The PDK used here is IHP SG13G2 with a modified .lib file: the timing, capacitance and power values were changed, while the .lef, .gds and wire RC files are unchanged. All results below are for the modified .lib, and differ from what the original PDK gives.

[src/rtl/axi_gp_pkg.sv]
// Shared constants for the PS7 GP-port arbiter slice: FSM encoding, AXI response codes, default widths.
// No logic; no latency.
// No flow control of its own.
package axi_gp_pkg;

  localparam int AXI_ADDR_W = 32;
  localparam int AXI_DATA_W = 32;
  localparam int AXI_ID_W   = 12;

  localparam logic [2:0] ST_IDLE   = 3'd0;
  localparam logic [2:0] ST_WR_REQ = 3'd1;
  localparam logic [2:0] ST_WR_RSP = 3'd2;
  localparam logic [2:0] ST_RD_REQ = 3'd3;
  localparam logic [2:0] ST_RD_RSP = 3'd4;

  localparam logic [1:0] RESP_OKAY   = 2'b00;
  localparam logic [1:0] RESP_SLVERR = 2'b10;

endpackage

[src/rtl/axi_gp_rr_pick.sv]
// Two-way round-robin picker: grants the sole requester, or the pointed-to one on contention.
// Purely combinational, zero latency.
// No backpressure; the caller decides when a pick is consumed and advances ptr.
module axi_gp_rr_pick (
  input  logic [1:0] req,
  input  logic       ptr,
  output logic       gnt_valid,
  output logic       gnt_idx
);

  assign gnt_valid = |req;
  // On contention follow the pointer, otherwise whichever single bit is set.
  assign gnt_idx   = (&req) ? ptr : req[1];

endmodule

[src/rtl/axi_gp_arb.sv]
// Shares one single-beat AXI register slave between PS7 GP0 and GP1, one whole transaction at a time, round-robin.
// Slave-side valid one cycle after a request is first seen in IDLE; shortest transaction is IDLE, REQ, RSP.
// Ungranted master sees all readies/valids low and keeps its request pending; AXI_GP_ARB_GRANT_CNT_EN adds grant counters.
module axi_gp_arb
  import axi_gp_pkg::*;
#(
  parameter int ADDR_W = AXI_ADDR_W,
  parameter int DATA_W = AXI_DATA_W,
  parameter int ID_W   = AXI_ID_W
`ifdef AXI_GP_ARB_GRANT_CNT_EN
  ,
  parameter int CNT_W  = 16
`endif
) (
  input  logic                i_clk,
  input  logic                i_rst,
`ifdef AXI_GP_ARB_GRANT_CNT_EN
  output logic [CNT_W-1:0]    o_gnt_cnt0,
  output logic [CNT_W-1:0]    o_gnt_cnt1,
`endif
  input  logic                i_m0_awvalid,
  input  logic [ADDR_W-1:0]   i_m0_awaddr,
  input  logic [ID_W-1:0]     i_m0_awid,
  output logic                o_m0_awready,
  input  logic                i_m0_wvalid,
  input  logic [DATA_W-1:0]   i_m0_wdata,
  input  logic [DATA_W/8-1:0] i_m0_wstrb,
  output logic                o_m0_wready,
  output logic                o_m0_bvalid,
  output logic [ID_W-1:0]     o_m0_bid,
  output logic [1:0]          o_m0_bresp,
  input  logic                i_m0_bready,
  input  logic                i_m0_arvalid,
  input  logic [ADDR_W-1:0]   i_m0_araddr,
  input  logic [ID_W-1:0]     i_m0_arid,
  output logic                o_m0_arready,
  output logic                o_m0_rvalid,
  output logic [ID_W-1:0]     o_m0_rid,
  output logic [DATA_W-1:0]   o_m0_rdata,
  output logic [1:0]          o_m0_rresp,
  output logic                o_m0_rlast,
  input  logic                i_m0_rready,
  input  logic                i_m1_awvalid,
  input  logic [ADDR_W-1:0]   i_m1_awaddr,
  input  logic [ID_W-1:0]     i_m1_awid,
  output logic                o_m1_awready,
  input  logic                i_m1_wvalid,
  input  logic [DATA_W-1:0]   i_m1_wdata,
  input  logic [DATA_W/8-1:0] i_m1_wstrb,
  output logic                o_m1_wready,
  output logic                o_m1_bvalid,
  output logic [ID_W-1:0]     o_m1_bid,
  output logic [1:0]          o_m1_bresp,
  input  logic                i_m1_bready,
  input  logic                i_m1_arvalid,
  input  logic [ADDR_W-1:0]   i_m1_araddr,
  input  logic [ID_W-1:0]     i_m1_arid,
  output logic                o_m1_arready,
  output logic                o_m1_rvalid,
  output logic [ID_W-1:0]     o_m1_rid,
  output logic [DATA_W-1:0]   o_m1_rdata,
  output logic [1:0]          o_m1_rresp,
  output logic                o_m1_rlast,
  input  logic                i_m1_rready,
  output logic                o_s_awvalid,
  output logic [ADDR_W-1:0]   o_s_awaddr,
  input  logic                i_s_awready,
  output logic                o_s_wvalid,
  output logic [DATA_W-1:0]   o_s_wdata,
  output logic [DATA_W/8-1:0] o_s_wstrb,
  input  logic                i_s_wready,
  input  logic                i_s_bvalid,
  input  logic [1:0]          i_s_bresp,
  output logic                o_s_bready,
  output logic                o_s_arvalid,
  output logic [ADDR_W-1:0]   o_s_araddr,
  input  logic                i_s_arready,
  input  logic                i_s_rvalid,
  input  logic [DATA_W-1:0]   i_s_rdata,
  input  logic [1:0]          i_s_rresp,
  output logic                o_s_rready
);

  logic [2:0]      state;
  logic            gnt;
  logic            ptr;
  logic            aw_done;
  logic            w_done;
  logic [ID_W-1:0] saved_id;

  logic [1:0] wr_req;
  logic [1:0] rd_req;
  logic       pick_vld;
  logic       pick_idx;

  // Channel signals of whichever master currently holds the grant.
  logic g_awvalid, g_wvalid, g_arvalid, g_bready, g_rready;
  logic g_awready, g_wready, g_bvalid, g_arready, g_rvalid;
  logic aw_hs, w_hs, b_hs, ar_hs, r_hs;

  assign wr_req = {i_m1_awvalid & i_m1_wvalid, i_m0_awvalid & i_m0_wvalid};
  assign rd_req = {i_m1_arvalid, i_m0_arvalid};

  axi_gp_rr_pick u_pick (
    .req       (wr_req | rd_req),
    .ptr       (ptr),
    .gnt_valid (pick_vld),
    .gnt_idx   (pick_idx)
  );

  assign g_awvalid = gnt ? i_m1_awvalid : i_m0_awvalid;
  assign g_wvalid  = gnt ? i_m1_wvalid  : i_m0_wvalid;
  assign g_arvalid = gnt ? i_m1_arvalid : i_m0_arvalid;
  assign g_bready  = gnt ? i_m1_bready  : i_m0_bready;
  assign g_rready  = gnt ? i_m1_rready  : i_m0_rready;

  assign o_s_awaddr = gnt ? i_m1_awaddr : i_m0_awaddr;
  assign o_s_wdata  = gnt ? i_m1_wdata  : i_m0_wdata;
  assign o_s_wstrb  = gnt ? i_m1_wstrb  : i_m0_wstrb;
  assign o_s_araddr = gnt ? i_m1_araddr : i_m0_araddr;

  // Open exactly the channels the current phase owns; everything is closed in IDLE.
  always_comb begin
    o_s_awvalid = 1'b0;
    o_s_wvalid  = 1'b0;
    o_s_bready  = 1'b0;
    o_s_arvalid = 1'b0;
    o_s_rready  = 1'b0;
    g_awready   = 1'b0;
    g_wready    = 1'b0;
    g_bvalid    = 1'b0;
    g_arready   = 1'b0;
    g_rvalid    = 1'b0;
    case (state)
      ST_WR_REQ: begin
        o_s_awvalid = g_awvalid & ~aw_done;
        o_s_wvalid  = g_wvalid & ~w_done;
        g_awready   = i_s_awready & ~aw_done;
        g_wready    = i_s_wready & ~w_done;
      end
      ST_WR_RSP: begin
        g_bvalid   = i_s_bvalid;
        o_s_bready = g_bready;
      end
      ST_RD_REQ: begin
        o_s_arvalid = g_arvalid;
        g_arready   = i_s_arready;
      end
      ST_RD_RSP: begin
        g_rvalid   = i_s_rvalid;
        o_s_rready = g_rready;
      end
      default: ;
    endcase
  end

  assign aw_hs = o_s_awvalid & i_s_awready;
  assign w_hs  = o_s_wvalid & i_s_wready;
  assign b_hs  = i_s_bvalid & o_s_bready;
  assign ar_hs = o_s_arvalid & i_s_arready;
  assign r_hs  = i_s_rvalid & o_s_rready;

  assign o_m0_awready = g_awready & ~gnt;
  assign o_m0_wready  = g_wready & ~gnt;
  assign o_m0_bvalid  = g_bvalid & ~gnt;
  assign o_m0_arready = g_arready & ~gnt;
  assign o_m0_rvalid  = g_rvalid & ~gnt;
  assign o_m1_awready = g_awready & gnt;
  assign o_m1_wready  = g_wready & gnt;
  assign o_m1_bvalid  = g_bvalid & gnt;
  assign o_m1_arready = g_arready & gnt;
  assign o_m1_rvalid  = g_rvalid & gnt;

  // Responses go to both masters' buses; only the granted one sees valid.
  assign o_m0_bid   = saved_id;
  assign o_m1_bid   = saved_id;
  assign o_m0_rid   = saved_id;
  assign o_m1_rid   = saved_id;
  assign o_m0_bresp = g_bvalid ? i_s_bresp : RESP_OKAY;
  assign o_m1_bresp = g_bvalid ? i_s_bresp : RESP_OKAY;
  assign o_m0_rresp = g_rvalid ? i_s_rresp : RESP_OKAY;
  assign o_m1_rresp = g_rvalid ? i_s_rresp : RESP_OKAY;
  assign o_m0_rdata = i_s_rdata;
  assign o_m1_rdata = i_s_rdata;
  // Bursts never happen on this slave, so every beat is the last.
  assign o_m0_rlast = 1'b1;
  assign o_m1_rlast = 1'b1;

  // Transaction sequencer: grant in IDLE, finish request phase, wait for the response, hand priority over.
  always_ff @(posedge i_clk or posedge i_rst) begin
    if (i_rst) begin
      state    <= ST_IDLE;
      gnt      <= 1'b0;
      ptr      <= 1'b0;
      aw_done  <= 1'b0;
      w_done   <= 1'b0;
      saved_id <= '0;
    end else begin
      case (state)
        ST_IDLE: begin
          if (pick_vld) begin
            gnt <= pick_idx;
            if (wr_req[pick_idx]) begin
              state    <= ST_WR_REQ;
              saved_id <= pick_idx ? i_m1_awid : i_m0_awid;
            end else begin
              state    <= ST_RD_REQ;
              saved_id <= pick_idx ? i_m1_arid : i_m0_arid;
            end
          end
        end
        ST_WR_REQ: begin
          if ((aw_done | aw_hs) & (w_done | w_hs)) begin
            state   <= ST_WR_RSP;
            aw_done <= 1'b0;
            w_done  <= 1'b0;
          end else begin
            aw_done <= aw_done | aw_hs;
            w_done  <= w_done | w_hs;
          end
        end
        ST_WR_RSP: begin
          if (b_hs) begin
            ptr   <= ~gnt;
            state <= ST_IDLE;
          end
        end
        ST_RD_REQ: begin
          if (ar_hs) state <= ST_RD_RSP;
        end
        ST_RD_RSP: begin
          if (r_hs) begin
            ptr   <= ~gnt;
            state <= ST_IDLE;
          end
        end
        default: state <= ST_IDLE;
      endcase
    end
  end

`ifdef AXI_GP_ARB_GRANT_CNT_EN
  logic [CNT_W-1:0] gnt_cnt0;
  logic [CNT_W-1:0] gnt_cnt1;

  // Count IDLE grants per master, sticking at all-ones.
  always_ff @(posedge i_clk or posedge i_rst) begin
    if (i_rst) begin
      gnt_cnt0 <= '0;
      gnt_cnt1 <= '0;
    end else if (state == ST_IDLE && pick_vld) begin
      if (!pick_idx && gnt_cnt0 != '1) gnt_cnt0 <= gnt_cnt0 + 1'b1;
      if (pick_idx && gnt_cnt1 != '1)  gnt_cnt1 <= gnt_cnt1 + 1'b1;
    end
  end

  assign o_gnt_cnt0 = gnt_cnt0;
  assign o_gnt_cnt1 = gnt_cnt1;
`endif

endmodule
[config.mk]
export PLATFORM = ihp-sg13g2
export DESIGN_NAME = axi_gp_arb
export DESIGN_NICKNAME = d
export VERILOG_FILES = /design/src/rtl/axi_gp_pkg.sv /design/src/rtl/axi_gp_rr_pick.sv /design/src/rtl/axi_gp_arb.sv
export SDC_FILE = /design/constraint.sdc
export NUM_CORES = 1
export LEC_CHECK = 0
export BUFFER_PORTS_ARGS = -buffer_cell sg13g2_buf_4
export CAP_MARGIN = 20
export CORE_AREA = 17 17 168 171
export DETAILED_ROUTE_END_ITERATION = 10
export DIE_AREA = 0 0 185 188
export GPL_TIMING_DRIVEN = 0
export LIB_FILES = /design/modified/sg13g2_stdcell_typ_1p20V_25C.lib
export PLACE_DENSITY = 0.7
export SYNTH_ARGS = -nofsm -noshare
export SYNTH_HDL_FRONTEND = slang
export SYNTH_SLANG_ARGS = --single-unit
[constraint.sdc]
create_clock -name i_clk -period 2.25 [get_ports i_clk]
set_input_delay 0.225 -clock i_clk [delete_from_list [all_inputs] [get_ports i_clk]]
set_output_delay 0.225 -clock i_clk [all_outputs]
set_load 0.01 [all_outputs]
[ihp-sg13g2_excerpts/config.mk]
# From ihp-sg13g2/config.mk (excerpt)
# A value set with ?= is a default, which the design's own settings replace.
export DONT_USE_CELLS += \
sg13g2_lgcp_1 \
sg13g2_sighold \
sg13g2_slgcp_1 \
sg13g2_dfrbp_2
export IO_PLACER_V ?= Metal2
export IO_PLACER_H ?= Metal3
export CORE_MARGIN ?= 17.5
export PLACE_DENSITY ?= 0.65
export MIN_ROUTING_LAYER    ?= Metal2
export MAX_ROUTING_LAYER    ?= Metal5
[ihp-sg13g2_excerpts/tech.lef]
# From ihp-sg13g2/lef/sg13g2_tech.lef (excerpt)
LAYER Metal1
  TYPE ROUTING ;
  DIRECTION HORIZONTAL ;
  PITCH 0.42 ;
  WIDTH 0.16 ;
END Metal1
LAYER Metal2
  TYPE ROUTING ;
  DIRECTION VERTICAL ;
  PITCH 0.48 ;
  WIDTH 0.20 ;
END Metal2
LAYER Metal3
  TYPE ROUTING ;
  DIRECTION HORIZONTAL ;
  PITCH 0.42 ;
  WIDTH 0.20 ;
END Metal3
LAYER Metal4
  TYPE ROUTING ;
  DIRECTION VERTICAL ;
  PITCH 0.48 ;
  WIDTH 0.20 ;
END Metal4
LAYER Metal5
  TYPE ROUTING ;
  DIRECTION HORIZONTAL ;
  PITCH 0.42 ;
  WIDTH 0.20 ;
END Metal5
# From ihp-sg13g2/lef/sg13g2_stdcell.lef (excerpt)
SITE CoreSite
  CLASS CORE ;
  SIZE 0.48 BY 3.78 ;
END CoreSite
[ihp-sg13g2_excerpts/setRC.tcl]
# From ihp-sg13g2/setRC.tcl (excerpt)
# Resistance in kohm and capacitance in pF, per um of wire. Final timing uses extracted values instead.
set_layer_rc -layer Metal2 -resistance 2.53519E-03 -capacitance 1.69121E-04
set_layer_rc -layer Metal3 -resistance 1.54329E-03 -capacitance 1.82832E-04
set_layer_rc -layer Metal4 -resistance 6.31424E-04 -capacitance 1.66454E-04
set_layer_rc -layer Metal5 -resistance 6.84051E-04 -capacitance 8.57431E-05
set_wire_rc -signal -resistance 2.07259E-03 -capacitance 1.73072E-04
set_wire_rc -clock -resistance 2.48603E-03 -capacitance 1.44812E-04
[ihp-sg13g2_excerpts/modified/cells.lib]
/* modified .lib: these are not the original PDK's values */
/* An excerpt, not the whole library; the values are the modified ones that the flow read. Cells:
   for some kinds of gate, the type with the most instances after synthesis of the first run. It
   also covers part of the worst setup path after layout of the first run. Some of that path's arcs
   have their delay table, with only the index points near the path's slews and loads. Where several
   tables fit an arc's edges, the slowest sets its delay; tables that set no delay on this path are
   left out. Further tables are examples, with their first few index points only. Everything else is
   left out. */
/* /design/modified/sg13g2_stdcell_typ_1p20V_25C.lib (modified) */
library (sg13g2_stdcell_typ_1p20V_25C) {
  delay_model : table_lookup;
  capacitive_load_unit (1,pf);
  leakage_power_unit : "1pW";
  time_unit : "1ns";
  voltage_unit : "1V";
  input_threshold_pct_fall : 50;
  input_threshold_pct_rise : 50;
  nom_voltage : 1.2;
  output_threshold_pct_fall : 50;
  output_threshold_pct_rise : 50;
  slew_lower_threshold_pct_fall : 20;
  slew_lower_threshold_pct_rise : 20;
  slew_upper_threshold_pct_fall : 80;
  slew_upper_threshold_pct_rise : 80;
  power_lut_template (POWER_7x7ds1) {
    variable_1 : input_transition_time;
    variable_2 : total_output_net_capacitance;
  }
  lu_table_template (TIMING_DELAY_7x7ds1) {
    variable_1 : input_net_transition;
    variable_2 : total_output_net_capacitance;
  }
  power_lut_template (passive_POWER_7x1ds1) {
    variable_1 : input_transition_time;
  }
  cell (sg13g2_a21oi_1) {
    area : 9.072;
    cell_leakage_power : 89.2921;
    pin (Y) {
      direction : "output";
      function : "!((A1*A2)+B1)";
      timing () {
        related_pin : "A1";
        timing_sense : negative_unate;
        timing_type : combinational;
        cell_rise (TIMING_DELAY_7x7ds1) {
          index_1 ("0.0186, 0.0966, 0.174");
          index_2 ("0.001, 0.0234, 0.039");
          values ( \
            "0.0440956, 0.167981, 0.252612", \
            "0.0682889, 0.198492, 0.283522", \
            "0.0815324, 0.224145, 0.310256" \
          );
        }
      }
    }
    pin (A1) {
      direction : "input";
      capacitance : 0.00235086;
      rise_capacitance : 0.00232902;
      fall_capacitance : 0.0023727;
    }
    pin (A2) {
      direction : "input";
      capacitance : 0.0023786;
      rise_capacitance : 0.00241474;
      fall_capacitance : 0.00234246;
    }
    pin (B1) {
      direction : "input";
      capacitance : 0.00224507;
      rise_capacitance : 0.00230006;
      fall_capacitance : 0.00219008;
    }
  }
  cell (sg13g2_and2_1) {
    area : 9.072;
    cell_leakage_power : 137.61;
    pin (X) {
      direction : "output";
      function : "(A*B)";
      timing () {
        related_pin : "A";
        timing_sense : positive_unate;
        timing_type : combinational;
        cell_rise (TIMING_DELAY_7x7ds1) {
          index_1 ("0.0186, 0.0966, 0.174");
          index_2 ("0.001, 0.0234");
          values ( \
            "0.0590048, 0.120223", \
            "0.0876536, 0.149738", \
            "0.106454, 0.169274" \
          );
        }
      }
    }
    pin (A) {
      direction : "input";
      capacitance : 0.00241543;
      rise_capacitance : 0.00241715;
      fall_capacitance : 0.0024137;
    }
    pin (B) {
      direction : "input";
      capacitance : 0.00240931;
      rise_capacitance : 0.00246002;
      fall_capacitance : 0.0023586;
    }
  }
  cell (sg13g2_buf_1) {
    area : 7.2576;
    cell_leakage_power : 84.9441;
    pin (X) {
      direction : "output";
      function : "A";
      timing () {
        related_pin : "A";
        timing_sense : positive_unate;
        timing_type : combinational;
        cell_rise (TIMING_DELAY_7x7ds1) {
          index_1 ("0.0186, 0.0966, 0.174");
          index_2 ("0.001, 0.0234, 0.039, 0.0648");
          values ( \
            "0.0323056, 0.0749548, 0.103279, 0.150032", \
            "0.0539333, 0.0969982, 0.125369, 0.172048", \
            "0.0674622, 0.111006, 0.139323, 0.186081" \
          );
        }
      }
      internal_power () {
        related_pin : "A";
        rise_power (POWER_7x7ds1) {
          index_1 ("0.0186, 0.0966");
          index_2 ("0.001, 0.0234");
          values ( \
            "0.00691445, 0.00741055", \
            "0.00658609, 0.00699272" \
          );
        }
      }
    }
    pin (A) {
      direction : "input";
      capacitance : 0.00176544;
      rise_capacitance : 0.00178833;
      fall_capacitance : 0.00174256;
    }
  }
  cell (sg13g2_buf_2) {
    area : 9.072;
    pin (X) {
      direction : "output";
      function : "A";
      timing () {
        related_pin : "A";
        timing_sense : positive_unate;
        timing_type : combinational;
        cell_rise (TIMING_DELAY_7x7ds1) {
          index_1 ("0.0966, 0.174, 0.3294");
          index_2 ("0.001, 0.0468, 0.078");
          values ( \
            "0.0607805, 0.10707, 0.135486", \
            "0.0765265, 0.123779, 0.152238", \
            "0.0993148, 0.149316, 0.177312" \
          );
        }
      }
    }
    pin (A) {
      direction : "input";
      capacitance : 0.00204302;
      rise_capacitance : 0.00207714;
      fall_capacitance : 0.00200891;
    }
  }
  cell (sg13g2_buf_4) {
    area : 14.5152;
    pin (X) {
      direction : "output";
      function : "A";
      timing () {
        related_pin : "A";
        timing_sense : positive_unate;
        timing_type : combinational;
        cell_rise (TIMING_DELAY_7x7ds1) {
          index_1 ("0.0186, 0.0966");
          index_2 ("0.001, 0.0936");
          values ( \
            "0.0460608, 0.0952068", \
            "0.0731653, 0.12308" \
          );
        }
        cell_fall (TIMING_DELAY_7x7ds1) {
          index_1 ("0.0186, 0.0966, 0.174");
          index_2 ("0.001, 0.0936");
          values ( \
            "0.040589, 0.0823199", \
            "0.0648993, 0.107286", \
            "0.0809413, 0.124684" \
          );
        }
      }
    }
    pin (A) {
      direction : "input";
      capacitance : 0.00288768;
      rise_capacitance : 0.00301018;
      fall_capacitance : 0.00276519;
    }
  }
  cell (sg13g2_buf_8) {
    area : 23.5872;
    pin (X) {
      direction : "output";
      function : "A";
      timing () {
        related_pin : "A";
        timing_sense : positive_unate;
        timing_type : combinational;
        cell_rise (TIMING_DELAY_7x7ds1) {
          index_1 ("0.0186, 0.0966, 0.174");
          index_2 ("0.001, 0.1872");
          values ( \
            "0.0363158, 0.0836622", \
            "0.060891, 0.109002", \
            "0.0768794, 0.126266" \
          );
        }
      }
    }
    pin (A) {
      direction : "input";
      capacitance : 0.00668131;
      rise_capacitance : 0.0067929;
      fall_capacitance : 0.00656972;
    }
  }
  cell (sg13g2_dfrbpq_1) {
    area : 48.9888;
    cell_leakage_power : 265.468;
    pin (Q) {
      direction : "output";
      function : "IQ";
      timing () {
        related_pin : "CLK";
        timing_sense : non_unate;
        timing_type : rising_edge;
        cell_rise (TIMING_DELAY_7x7ds1) {
          index_1 ("0.0186, 0.0966");
          index_2 ("0.001, 0.0234");
          values ( \
            "0.157875, 0.223772", \
            "0.195822, 0.262299" \
          );
        }
      }
    }
    pin (CLK) {
      direction : "input";
      capacitance : 0.00279738;
      rise_capacitance : 0.00299904;
      fall_capacitance : 0.0025621;
      internal_power () {
        rise_power (passive_POWER_7x1ds1) {
          index_1 ("0.0186, 0.0966");
          values ( \
            "0.0163493, 0.0157775" \
          );
        }
      }
    }
    pin (D) {
      direction : "input";
      capacitance : 0.00143382;
      rise_capacitance : 0.00142363;
      fall_capacitance : 0.00144402;
    }
    pin (RESET_B) {
      direction : "input";
      capacitance : 0.00513753;
      rise_capacitance : 0.00514756;
      fall_capacitance : 0.00512916;
    }
    ff (IQ,IQN) {
      clear : "RESET_B'";
      clocked_on : "CLK";
      next_state : "D";
    }
  }
  cell (sg13g2_inv_1) {
    area : 5.4432;
    cell_leakage_power : 49.7725;
    pin (Y) {
      direction : "output";
      function : "!(A)";
      timing () {
        related_pin : "A";
        timing_sense : negative_unate;
        timing_type : combinational;
        cell_rise (TIMING_DELAY_7x7ds1) {
          index_1 ("0.0186, 0.0966, 0.174");
          index_2 ("0.001, 0.0234");
          values ( \
            "0.0191252, 0.0789541", \
            "0.0370451, 0.118462", \
            "0.0459971, 0.149758" \
          );
        }
      }
    }
    pin (A) {
      direction : "input";
      capacitance : 0.00252336;
      rise_capacitance : 0.0025689;
      fall_capacitance : 0.00247782;
    }
  }
  cell (sg13g2_mux2_1) {
    area : 18.144;
    cell_leakage_power : 172.437;
    pin (X) {
      direction : "output";
      function : "(!S*A0)+(S*A1)";
      timing () {
        related_pin : "S";
        timing_sense : negative_unate;
        timing_type : combinational;
        when : "(A0 * !A1)";
        cell_fall (TIMING_DELAY_7x7ds1) {
          index_1 ("0.0186, 0.0966, 0.174");
          index_2 ("0.001, 0.0234");
          values ( \
            "0.113658, 0.167841", \
            "0.141033, 0.195158", \
            "0.158478, 0.212505" \
          );
        }
      }
      internal_power () {
        related_pin : "S";
        rise_power (POWER_7x7ds1) {
          index_1 ("0.0186, 0.0966, 0.174");
          index_2 ("0.001, 0.0234");
          values ( \
            "0.011346, 0.0118217", \
            "0.0112318, 0.0116834", \
            "0.0111928, 0.0115559" \
          );
        }
      }
    }
    pin (A0) {
      direction : "input";
      capacitance : 0.00275274;
      rise_capacitance : 0.00279478;
      fall_capacitance : 0.0027107;
    }
    pin (A1) {
      direction : "input";
      capacitance : 0.00285576;
      rise_capacitance : 0.00289763;
      fall_capacitance : 0.0028139;
    }
    pin (S) {
      direction : "input";
      capacitance : 0.00499981;
      rise_capacitance : 0.00504562;
      fall_capacitance : 0.00495399;
    }
  }
  cell (sg13g2_nand3_1) {
    area : 9.072;
    cell_leakage_power : 75.8508;
    pin (Y) {
      direction : "output";
      function : "!(A*B*C)";
      timing () {
        related_pin : "A";
        timing_sense : negative_unate;
        timing_type : combinational;
        cell_rise (TIMING_DELAY_7x7ds1) {
          index_1 ("0.0186, 0.0966, 0.174");
          index_2 ("0.001, 0.0234, 0.039");
          values ( \
            "0.0297176, 0.103689, 0.153846", \
            "0.0571813, 0.153547, 0.205317", \
            "0.0708093, 0.193167, 0.250902" \
          );
        }
      }
    }
    pin (A) {
      direction : "input";
      capacitance : 0.00218863;
      rise_capacitance : 0.00221596;
      fall_capacitance : 0.00216129;
    }
    pin (B) {
      direction : "input";
      capacitance : 0.00228721;
      rise_capacitance : 0.00236733;
      fall_capacitance : 0.00220709;
    }
    pin (C) {
      direction : "input";
      capacitance : 0.00226417;
      rise_capacitance : 0.00235619;
      fall_capacitance : 0.00217215;
    }
  }
  cell (sg13g2_nor2_1) {
    area : 7.2576;
    cell_leakage_power : 63.0219;
    pin (Y) {
      direction : "output";
      function : "!(A+B)";
      timing () {
        related_pin : "A";
        timing_sense : negative_unate;
        timing_type : combinational;
        cell_rise (TIMING_DELAY_7x7ds1) {
          index_1 ("0.0186, 0.0966");
          index_2 ("0.001, 0.0234, 0.039");
          values ( \
            "0.049079, 0.202313, 0.307354", \
            "0.0767644, 0.238727, 0.344122" \
          );
        }
      }
    }
    pin (A) {
      direction : "input";
      capacitance : 0.00273661;
      rise_capacitance : 0.00271096;
      fall_capacitance : 0.00276226;
    }
    pin (B) {
      direction : "input";
      capacitance : 0.00262715;
      rise_capacitance : 0.00269349;
      fall_capacitance : 0.00256081;
    }
  }
  cell (sg13g2_o21ai_1) {
    area : 9.072;
    cell_leakage_power : 124.107;
    pin (Y) {
      direction : "output";
      function : "!((A1+A2)*B1)";
      timing () {
        related_pin : "A1";
        timing_sense : negative_unate;
        timing_type : combinational;
        cell_rise (TIMING_DELAY_7x7ds1) {
          index_1 ("0.0186, 0.0966");
          index_2 ("0.001, 0.0234");
          values ( \
            "0.043447, 0.145358", \
            "0.0619764, 0.166421" \
          );
        }
      }
    }
    pin (A1) {
      direction : "input";
      capacitance : 0.00340527;
      rise_capacitance : 0.00349882;
      fall_capacitance : 0.00331171;
    }
    pin (A2) {
      direction : "input";
      capacitance : 0.00337401;
      rise_capacitance : 0.00356282;
      fall_capacitance : 0.0031852;
    }
    pin (B1) {
      direction : "input";
      capacitance : 0.00324173;
      rise_capacitance : 0.00333262;
      fall_capacitance : 0.00315084;
    }
  }
  cell (sg13g2_or2_1) {
    area : 9.072;
    cell_leakage_power : 60.8944;
    pin (X) {
      direction : "output";
      function : "(A+B)";
      timing () {
        related_pin : "A";
        timing_sense : positive_unate;
        timing_type : combinational;
        cell_rise (TIMING_DELAY_7x7ds1) {
          index_1 ("0.0186, 0.0966, 0.174");
          index_2 ("0.001, 0.0234, 0.039");
          values ( \
            "0.035511, 0.0770748, 0.104438", \
            "0.0589242, 0.100818, 0.128214", \
            "0.0740231, 0.116464, 0.143835" \
          );
        }
      }
    }
    pin (A) {
      direction : "input";
      capacitance : 0.00261688;
      rise_capacitance : 0.00260686;
      fall_capacitance : 0.00262688;
    }
    pin (B) {
      direction : "input";
      capacitance : 0.00243495;
      rise_capacitance : 0.0024899;
      fall_capacitance : 0.00237999;
    }
  }
  cell (sg13g2_tiehi) {
    area : 7.2576;
    cell_leakage_power : 29.033;
    pin (L_HI) {
      direction : "output";
      function : "1";
    }
  }
}
Results with the modified .lib:
# Use of the excerpt's cells after synthesis of the first run
# synth_cell_usage
cell_type,count,total_area_um2
buf_1,121,878.2
mux2_1,108,1959.6
a21oi_1,28,254.0
dfrbpq_1,19,930.8
o21ai_1,19,172.4
nand3_1,18,163.3
and2_1,14,127.0
buf_2,9,81.6
nor2_1,9,65.3
buf_8,6,141.5
inv_1,6,32.7
buf_4,2,29.0
or2_1,2,18.1
tiehi,1,7.3
other types (14),67,785.1
all cells,429,5645.9

# Slew, load and delay along the final worst setup path of the first run
# Extracted parasitics: loads include the wires, and delays are computed at the effective capacitance, not at the whole load.
# layout_path_start
path_kind,reg-to-output
launch_clock_arrival_ns,0.0840
# layout_arcs
cell_type,pins,edge_in_out,wire_delay_in_ns,input_transition_ns,fanout,load_cap_pF,arc_delay_ns,t_out_ns
dfrbpq_1,CLK -> Q,rise -> rise,0.0000,0.0166,1,0.0078,0.1769,0.2609
buf_8,A -> X,rise -> rise,0.0001,0.0422,4,0.0297,0.0510,0.3120
buf_4,A -> X,rise -> rise,0.0004,0.0185,3,0.0087,0.0501,0.3625
buf_1,A -> X,rise -> rise,0.0001,0.0170,8,0.0424,0.1084,0.4710
buf_2,A -> X,rise -> rise,0.0014,0.1157,3,0.0204,0.0842,0.5567
buf_1,A -> X,rise -> rise,0.0002,0.0352,8,0.0494,0.1265,0.6833
buf_1,A -> X,rise -> rise,0.0006,0.1337,3,0.0151,0.0876,0.7714
buf_1,A -> X,rise -> rise,0.0001,0.0463,8,0.0586,0.1459,0.9174
mux2_1,S -> X,rise -> fall,0.0008,0.1577,1,0.0105,0.1776,1.0958
buf_4,A -> X,fall -> fall,0.0002,0.0449,1,0.0265,0.0598,1.1558
# layout_path_end
arrival_ns,1.1572
required_ns,2.0250
setup_slack_ns,0.8678

Results with the modified .lib:
==> flow_metrics.env, run 1 <==
export IMPL_status="completed"
export IMPL_antenna_found_initial=0
export IMPL_wl_per_cell_um=38.2
export IMPL_cts_buffer_depth=2
export IMPL_nFillCells=1326
export IMPL_cts_tree="done"
export IMPL_gp_congestion=0.640
export IMPL_worstPathRequired_ns=2.03
export IMPL_insertion_delay_ns=0.08
export IMPL_multi_input_area_um2=3500
export IMPL_grtUsageTotal_pct=13.4
export IMPL_cp_arrival_ns=1.16
export IMPL_cp_top_family="buffers and inverters"
export IMPL_portBuffers=501
export IMPL_synth_seq_cells=19
export IMPL_dieHeight_um=188
export IMPL_min_path_type="flop to flop"
export IMPL_grt_max_degree=9
export IMPL_finalWirelength_um=36800
export IMPL_taps=0
export IMPL_hold_viol=0
export IMPL_report_final_slew_viol_count=0
export IMPL_ys_top_cells_by_area="mux2_1 (35%), dfrbpq_1 (16%), buf_1 (16%)"
export IMPL_core_um2=22800
export IMPL_synthCells=429
export IMPL_die_area_um2=34800
export IMPL_cts_inserted_buffers=5
export IMPL_via_per_inst=5.07
export IMPL_p_sw_mw=1.57
export IMPL_stdcell_count=964
export IMPL_power_mw=5.40
export IMPL_synth_top_area_share_pct=34.7
export IMPL_pwr_share_seq_pct=20.8
export IMPL_place_ws_ns=0.943
export IMPL_hold_buffers=0
export IMPL_ctsResizeCount=0
export IMPL_drv_fanout=0
export IMPL_grt_pass1_wl_um=48900
export IMPL_insertedDiodeCount=0
export IMPL_r2r_start="state[0]"
export IMPL_cp_slowest_stage_delay_ns=0.18
export IMPL_path_class="flop to output port"
export IMPL_final_antenna_net_count=0
export IMPL_cp_max_fo=8
export IMPL_drt_iter0_markers=227
export IMPL_cts_setup_buffers=0
export IMPL_path_cells="buf_8 -> buf_4 -> buf_1 -> buf_2 -> buf_1 -> buf_1 -> buf_1 -> mux2_1 -> buf_4"
export IMPL_clk_pin_slew_ns=0.02
export IMPL_finalSetupViolCount=0
export IMPL_clock_sinks=19
export IMPL_startpoint_type="flop"
export IMPL_cp_buffers_inverters=8
export IMPL_layout_nets=1266
export IMPL_comb_power_share_pct=73.6
export IMPL_syn2layout_area_growth_pct=135
export IMPL_drive_above_1_share_pct=55.3
export IMPL_dp_hpwl_um=34700
export IMPL_vias=4890
export IMPL_grt_pass1_vias=5119
export IMPL_cp_end_kind="output port"
export IMPL_tightest_slew_ns=0.173
export IMPL_grt_setup_unrepaired="false"
export IMPL_h_tree_depth=2
export IMPL_start_util_pct=24.8
export IMPL_hold_start="w_done"
export IMPL_dieWidth_um=185
export IMPL_reg2reg_slack_ns=1.08
export IMPL_overflow=0
export IMPL_io_pins=538
export IMPL_drc=0
export IMPL_setup_slack_ns=0.868
export IMPL_synth_top_area_cell="mux2_1"
export IMPL_first_pass_iters=5
export IMPL_slew_headroom_pct=93.1
export IMPL_skew_ns=0.00102
export IMPL_maxCapViolCount=0
export IMPL_cts_root_buf="buf_8"
export IMPL_yosysSeqAreaShare_pct=16.5
export IMPL_internal_power_mw=3.82
export IMPL_powerDensity_nw_per_um2=407
export IMPL_max_freq_mhz=724
export IMPL_synth_cell_types=28
export IMPL_fin_util_pct=58.2
export IMPL_critical_path_startpoint="gnt"
export IMPL_crit_path_top_delay_cell="dfrbpq_1"
export IMPL_cpMostUsedCell="buf_1"
export IMPL_peakVddDrop_uv=5880
export IMPL_clkPwrFrac_pct=5.7
export IMPL_finalCritPeriodShare_pct=61.4
export IMPL_fin_crit_ns=1.38
export IMPL_synthesis_area_um2=5650
export IMPL_setup_tns_ns=0
export IMPL_regArea_um2=931
export IMPL_yosys_warnings=1
export IMPL_place_inst=958
export IMPL_sw_frac_of_total_pct=29.1
export IMPL_avgSynthCellArea_um2=13.2
export IMPL_p_leak_nw=432
export IMPL_rows=40
==> kinds of logic (layout without fill, tap and decap cells) <==
| logic type | after synthesis | in the layout | share of synthesized area [%] |
|---|---|---|---|
| buf+inv | 145 | 679 | 21.4 |
| mux | 108 | 108 | 34.7 |
| simple gates | 82 | 82 | 14.1 |
| compound gates | 74 | 74 | 13.2 |
| flops | 19 | 19 | 16.5 |
| other cells | 1 | 2 | 0.129 |
==> sequential cells by signal, indices dropped and copies added, names as in the netlist <==
signal    count
o_m0_bid     12
state         3
aw_done       1
gnt           1
ptr           1
w_done        1
==> area by class of cell <==
class	instances	share of cell area [%]
tie cells	2	0.110
inverters	6	0.246
flip-flops and latches	19	7.02
plain buffers	139	8.87
multi-input cells	264	26.4
clock buffers	6	0.999
repair buffers	528	56.3
==> cell usage in the layout, fill, tap and decap left out <==
master	Yosys	layout
nand2b_1	2	2
nor2_2	1	1
inv_1	6	6
nand2_2	4	4
buf_16	1	1
a21oi_1	28	28
a22oi_1	13	13
buf_8	6	11
buf_1	121	148
and2_1	14	14
nand3_1	18	18
tiehi	1	2
dfrbpq_1	19	19
nand2b_2	1	1
nor2b_1	4	4
mux2_1	108	108
nand3b_1	1	1
buf_4	2	504
nand2_1	8	8
nor3_2	2	2
or2_1	2	2
and3_1	13	13
a21o_1	14	14
nor3_1	2	2
nand4_1	1	1
buf_2	9	9
nor2_1	9	9
o21ai_1	19	19
==> tightest hold or removal path, delay by kind of cell, from the launching register on <==
family / cells / cell delay (ns)
flip-flops: 1 / 0.18
buffers and inverters: 1 / 0.03
AO/OA/AOI/OAI: 1 / 0.04
==> cell usage after synthesis <==
library cell	n
nand4_1	1
dfrbpq_1	19
buf_8	6
buf_4	2
a21o_1	14
buf_2	9
mux2_1	108
nand2b_1	2
inv_1	6
nor3_1	2
o21ai_1	19
a22oi_1	13
buf_16	1
nor2_2	1
and3_1	13
nand3_1	18
nand2_1	8
buf_1	121
nand2_2	4
nand2b_2	1
a21oi_1	28
or2_1	2
nor3_2	2
nor2_1	9
nor2b_1	4
tiehi	1
nand3b_1	1
and2_1	14
==> routing by layer <==
metal	track usage, %	wire [µm]	vias to the layer above
Metal5	0.397	280	-
Metal4	0.526	1080	13
Metal3	22.4	17600	109
Metal2	30.9	17800	2298
Metal1	-	-	2470
==> power by group through the flow <==
| stage | clock network, mW | logic [mW] | registers (mW) |
|---|---|---|---|
| 3_3_place_gp | 0 | 3.88 | 1.12 |
| 6_report | 0.306 | 3.97 | 1.12 |
| 2_1_floorplan | 0 | 1.88 | 1.11 |
| 4_1_cts | 0.312 | 3.99 | 1.12 |
| 3_5_place_dp | 0 | 3.97 | 1.13 |
| 5_1_grt | 0.330 | 4.19 | 1.14 |
==> final timing paths <==
kind                                 endpoint  depth (start not counted)
worst max-delay path            o_s_araddr[0]                          9
worst min-delay path                   w_done                          2
worst max register to register    o_m0_bid[8]                          9
worst min register to register         w_done                          2
max in group asynchronous         o_m0_bid[4]                          4
min in group asynchronous         o_m0_bid[8]                          3
==> through the flow <==
step	hold slack, ns	area [µm²]
floorplan	0.263	5650
CTS	0.292	13300
finish	0.288	13300
global placement	0.282	12900
detailed placement	0.284	13100
global route	0.303	13300
No activity file was read; power rests on OpenSTA's default activity.
==> inputs of run 2 (changes only) <==
Settings changed: PLACE_DENSITY 0.7 to 0.73.
Clock period 2.25 ns to 1.2 ns, I/O delays scaled along.
Results with the modified .lib:
==> flow_metrics.env, run 2 (same netlist as run 1, synthesis figures left out) <==
export IMPL_startpoint_type="flop"
export IMPL_worstPathRequired_ns=1.16
export IMPL_min_path_type="input pin to flop"
export IMPL_reg2reg_slack_ns=0.08
export IMPL_h_tree_depth=2
export IMPL_rows=40
export IMPL_status="completed"
export IMPL_cp_max_fo=8
export IMPL_fin_crit_ns=1.12
export IMPL_powerDensity_nw_per_um2=762
export IMPL_overflow=0
export IMPL_stdcell_count=964
export IMPL_busiest_layer="Metal2"
export IMPL_cts_root_buf="buf_8"
export IMPL_slew_headroom_pct=93.0
export IMPL_finalSetupViolCount=0
export IMPL_timing_rr_end="o_m0_bid[3]"
export IMPL_die_area_um2=34800
export IMPL_mostFrequentLayoutCells="buf_4 (504), buf_1 (142), mux2_1 (108)"
export IMPL_grt_setup_unrepaired="false"
export IMPL_max_freq_mhz=895
export IMPL_drt_iter0_markers=181
export IMPL_taps=0
export IMPL_vias=4812
export IMPL_worstHoldEndpoint="o_m0_bid[4]"
export IMPL_clock_sinks=19
export IMPL_setup_slack_ns=0.0827
export IMPL_cp_end_kind="flop"
export IMPL_place_ws_ns=-0.00150
export IMPL_cts_inserted_buffers=5
export IMPL_tightest_slew_ns=0.175
export IMPL_core_um2=22800
export IMPL_grtUsageTotal_pct=12.8
export IMPL_hold_buffers=0
export IMPL_largest_reg_flops=12
export IMPL_syn2layout_area_growth_pct=135
export IMPL_first_pass_iters=4
export IMPL_grt_pass1_wl_um=47200
export IMPL_grt_pass1_vias=5057
export IMPL_drive_above_1_share_pct=55.9
export IMPL_clk_pin_slew_ns=0.02
export IMPL_start_util_pct=24.8
export IMPL_p_leak_nw=436
export IMPL_insertedDiodeCount=0
export IMPL_grt_max_degree=9
export IMPL_final_common_cell="buf_4"
export IMPL_gp_congestion=0.630
export IMPL_setup_tns_ns=0
export IMPL_antenna_found_initial=0
export IMPL_ff2ff_path_depth=9
export IMPL_place_inst=958
export IMPL_dp_hpwl_um=33600
export IMPL_cp_arrival_ns=1.08
export IMPL_peakVddDrop_uv=15700
export IMPL_hold_viol=0
export IMPL_dieWidth_um=185
export IMPL_cts_setup_buffers=0
export IMPL_whs_ns=0.196
export IMPL_grtUsagemetal4_pct=0.513
export IMPL_hold_depth=3
export IMPL_drv_fanout=0
export IMPL_insertion_delay_ns=0.09
export IMPL_io_pins=538
export IMPL_portBuffers=501
export IMPL_hold_start="i_m0_arid[4]"
export IMPL_r2r_start="state[0]"
export IMPL_use_metal3_pct=21.6
export IMPL_cts_buffer_depth=2
export IMPL_maxCapViolCount=0
export IMPL_skew_ns=0.00132
export IMPL_cts_tree="done"
export IMPL_grt_use_metal2_pct=29.4
export IMPL_via_per_inst=4.99
export IMPL_drc=0
export IMPL_finalWirelength_um=35400
export IMPL_report_final_slew_viol_count=0
export IMPL_wl_per_cell_um=36.8
export IMPL_finalCritPeriodShare_pct=93.1
export IMPL_final_antenna_net_count=0
export IMPL_path_class="flop to flop"
export IMPL_layout_nets=1266
export IMPL_dieHeight_um=188
## run 2: per-stage QoR
step | power, mW | utilization, % | instance area (µm²)
finish | 10.1 | 58.2 | 13300
global route | 10.6 | 58.2 | 13300
CTS | 10.2 | 58.2 | 13300
detailed placement | 9.54 | 57.6 | 13100
global placement | 9.37 | 56.7 | 12900
floorplan | 5.60 | - | 5650
## run 2: power breakdown
group / internal (mW) / switching, mW / total, mW
registers: 1.93 / 0.177 / 2.10
logic: 4.86 / 2.57 / 7.43
clock network: 0.408 / 0.170 / 0.578
## run 2: critical path, cell delays in order, from the launching register on
cell      delay (ns)
dfrbpq_1        0.19
buf_16          0.05
buf_1           0.09
nor3_2          0.15
nand2_2         0.09
buf_4           0.06
nand2b_2        0.13
buf_8           0.06
buf_1           0.10
o21ai_1         0.07
## run 2: what timing repair did
item,4_1_cts,5_1_grt
pin swaps,0,1
setup endpoints to repair,32,33
gates resized for setup,5,1
hold endpoints to repair,0,0
gates cloned,0,0
## run 2: worst max path at each step
stage                   from      endpoint  cells after the start
global route        state[0]   o_m0_bid[0]                      9
global placement         gnt  o_s_wstrb[1]                      6
detailed placement       gnt  o_s_wstrb[1]                      9
finish              state[0]   o_m0_bid[3]                      9
floorplan                gnt           ptr                      6
CTS                      gnt  o_s_wstrb[1]                      9
## run 2: layout make-up
class,count,area (µm²)
tie cells,2,14.5
clock buffers,6,132
inverters,6,32.7
repair buffers,528,7480
fillers,1287,9520
multi-input cells,264,3500
flip-flops and latches,19,931
plain buffers,139,1180
## run 2: layer usage
metal   share of wire (%)  vias up  routed length [µm]
Metal1                  -     2474                   -
Metal2                 48     2241               17000
Metal3                 48       93               17100
Metal4                3.4        4                1210
Metal5               0.38        -                 134
==> inputs of run 3 (changes only) <==
Settings changed: BUFFER_PORTS_ARGS -buffer_cell sg13g2_buf_4 to unset, CORE_AREA 17 17 168 171 to 17 17 169 172, DIE_AREA 0 0 185 188 to 0 0 186 189, DONT_BUFFER_PORTS set to 1, PLACE_DENSITY 0.73 to 0.43.
Results with the modified .lib:
==> flow_metrics.env, run 3 (same netlist as run 1, synthesis figures left out) <==
export IMPL_largest_reg_flops=12
export IMPL_r2r_start="state[0]"
export IMPL_syn2layout_area_growth_pct=6.49
export IMPL_setup_slack_ns=0.0926
export IMPL_final_common_cell="buf_1"
export IMPL_grt_pass1_vias=3297
export IMPL_mostFrequentLayoutCells="buf_1 (143), mux2_1 (106), a21oi_1 (28)"
export IMPL_finalSetupViolCount=0
export IMPL_rows=40
export IMPL_path_cells="buf_8 -> buf_4 -> buf_2 -> buf_2 -> buf_2 -> buf_1 -> buf_2 -> mux2_1"
export IMPL_busiest_layer="Metal2"
export IMPL_path_class="flop to output port"
export IMPL_wl_per_cell_um=61.4
export IMPL_tightest_slew_ns=0.313
export IMPL_cts_inserted_buffers=5
export IMPL_start_util_pct=24.6
export IMPL_die_area_um2=35200
export IMPL_max_freq_mhz=903
export IMPL_final_antenna_net_count=0
export IMPL_worstPathRequired_ns=1.08
export IMPL_io_pins=538
export IMPL_slew_headroom_pct=87.5
export IMPL_place_ws_ns=0.00139
export IMPL_taps=0
export IMPL_internal_power_mw=4.72
export IMPL_cts_root_buf="buf_8"
export IMPL_insertion_delay_ns=0.09
export IMPL_setup_tns_ns=0
export IMPL_grt_max_degree=11
export IMPL_clock_sinks=19
export IMPL_clk_pin_slew_ns=0.02
export IMPL_cp_slowest_stage_delay_ns=0.19
export IMPL_cts_buffer_depth=2
export IMPL_stdcell_count=465
export IMPL_cp_max_fo=8
export IMPL_wl_metal4_um=1360
export IMPL_hold_viol=0
export IMPL_core_um2=22900
export IMPL_layout_nets=767
export IMPL_p_sw_mw=2.52
export IMPL_overflow=0
export IMPL_powerDensity_nw_per_um2=1200
export IMPL_gp_congestion=0.749
export IMPL_cp_end_kind="output port"
export IMPL_finalWirelength_um=28500
export IMPL_skew_ns=0.00161
export IMPL_pwr_share_seq_pct=29.7
export IMPL_drive_above_1_share_pct=8.82
export IMPL_fin_crit_ns=1.11
export IMPL_min_path_type="input pin to flop"
export IMPL_report_final_slew_viol_count=0
export IMPL_cpMostUsedCell="buf_2"
export IMPL_drc=0
export IMPL_status="completed"
export IMPL_whs_ns=0.145
export IMPL_crit_path_top_delay_cell="mux2_1"
export IMPL_first_pass_iters=4
export IMPL_h_tree_depth=2
export IMPL_dieHeight_um=189
export IMPL_power_mw=7.24
export IMPL_cp_arrival_ns=0.99
export IMPL_nFillCells=1592
export IMPL_cts_tree="done"
export IMPL_dieWidth_um=186
export IMPL_grt_use_metal2_pct=22.1
export IMPL_wl_metal2_um=13700
export IMPL_finalCritPeriodShare_pct=92.3
export IMPL_insertedDiodeCount=0
export IMPL_portBuffers=0
export IMPL_antenna_found_initial=0
export IMPL_clkPwrFrac_pct=8.1
export IMPL_comb_power_share_pct=62.3
export IMPL_sw_frac_of_total_pct=34.8
export IMPL_grt_pass1_wl_um=36400
export IMPL_hold_start="i_s_awready"
export IMPL_use_metal3_pct=15.9
export IMPL_place_inst=453
export IMPL_dp_hpwl_um=26700
export IMPL_grtUsagemetal4_pct=1.32
export IMPL_p_leak_nw=563
export IMPL_drv_fanout=0
export IMPL_maxCapViolCount=0
export IMPL_peakVddDrop_uv=5970
export IMPL_grtUsageTotal_pct=9.69
export IMPL_via_per_inst=7.11
export IMPL_vias=3304
export IMPL_drt_iter0_markers=205
export IMPL_startpoint_type="flop"
export IMPL_critical_path_startpoint="gnt"
export IMPL_grt_setup_unrepaired="false"
export IMPL_hold_buffers=0
export IMPL_metal3_length_um=13400
-- run 3: worst max-delay path: cells and delay by family (launching register included) --
kind / cells / cell delay [ns]
DFF: 1 / 0.17
muxes: 1 / 0.19
buffers and inverters: 7 / 0.53
-- run 3: power by group through the flow --
stage                     combinational (mW)  sequential, mW  clock, mW
final                                   4.51            2.15      0.583
after global placement                  4.33            2.17          0
after floorplan                         3.52            2.08          0
after detailed placement                4.43            2.17          0
after global routing                    4.80            2.20      0.618
after CTS                               4.46            2.17      0.594
-- run 3: stage by stage --
stage,util (%),instance area (µm²)
2_1_floorplan,-,5650
3_3_place_gp,24.7,5650
3_5_place_dp,25.4,5820
4_1_cts,26.0,5960
5_1_grt,26.2,6010
6_report,26.2,6010
-- run 3: timing repair --
action | 4_1_cts | 5_1_grt
pin swaps | 0 | 1
setup endpoints to repair | 34 | 25
endpoints found under the hold margin | 0 | 0
gates resized for setup | 4 | 4
setup buffers | 0 | 2
-- run 3: worst paths after layout --
kind | endpoint | slack (ns) | depth (start not counted)
setup / recovery | o_s_wdata[25] | 0.09 | 8
hold / removal | aw_done | 0.15 | 2
setup reg to reg | o_m0_bid[8] | 0.11 | 10
hold reg to reg | w_done | 0.28 | 2
max in group asynchronous | aw_done | 0.71 | 3
min in group asynchronous | o_m0_bid[8] | 0.28 | 2
-- run 3: layer usage --
| layer | part of all wire (%) | vias to the layer above |
|---|---|---|
| Metal3 | 47 | 135 |
| Metal1 | - | 1473 |
| Metal2 | 48 | 1692 |
| Metal4 | 4.8 | 4 |
| Metal5 | 0.34 | - |
-- run 3: layout make-up --
class / instances / area (µm²) / area share, %
inverter: 6 / 32.7 / 0.543
timing repair buffer: 29 / 223 / 3.71
sequential: 19 / 931 / 15.5
tie: 2 / 14.5 / 0.241
multi-input combinational: 264 / 3500 / 58.3
buffer: 139 / 1180 / 19.6
clock buffer: 6 / 132 / 2.20
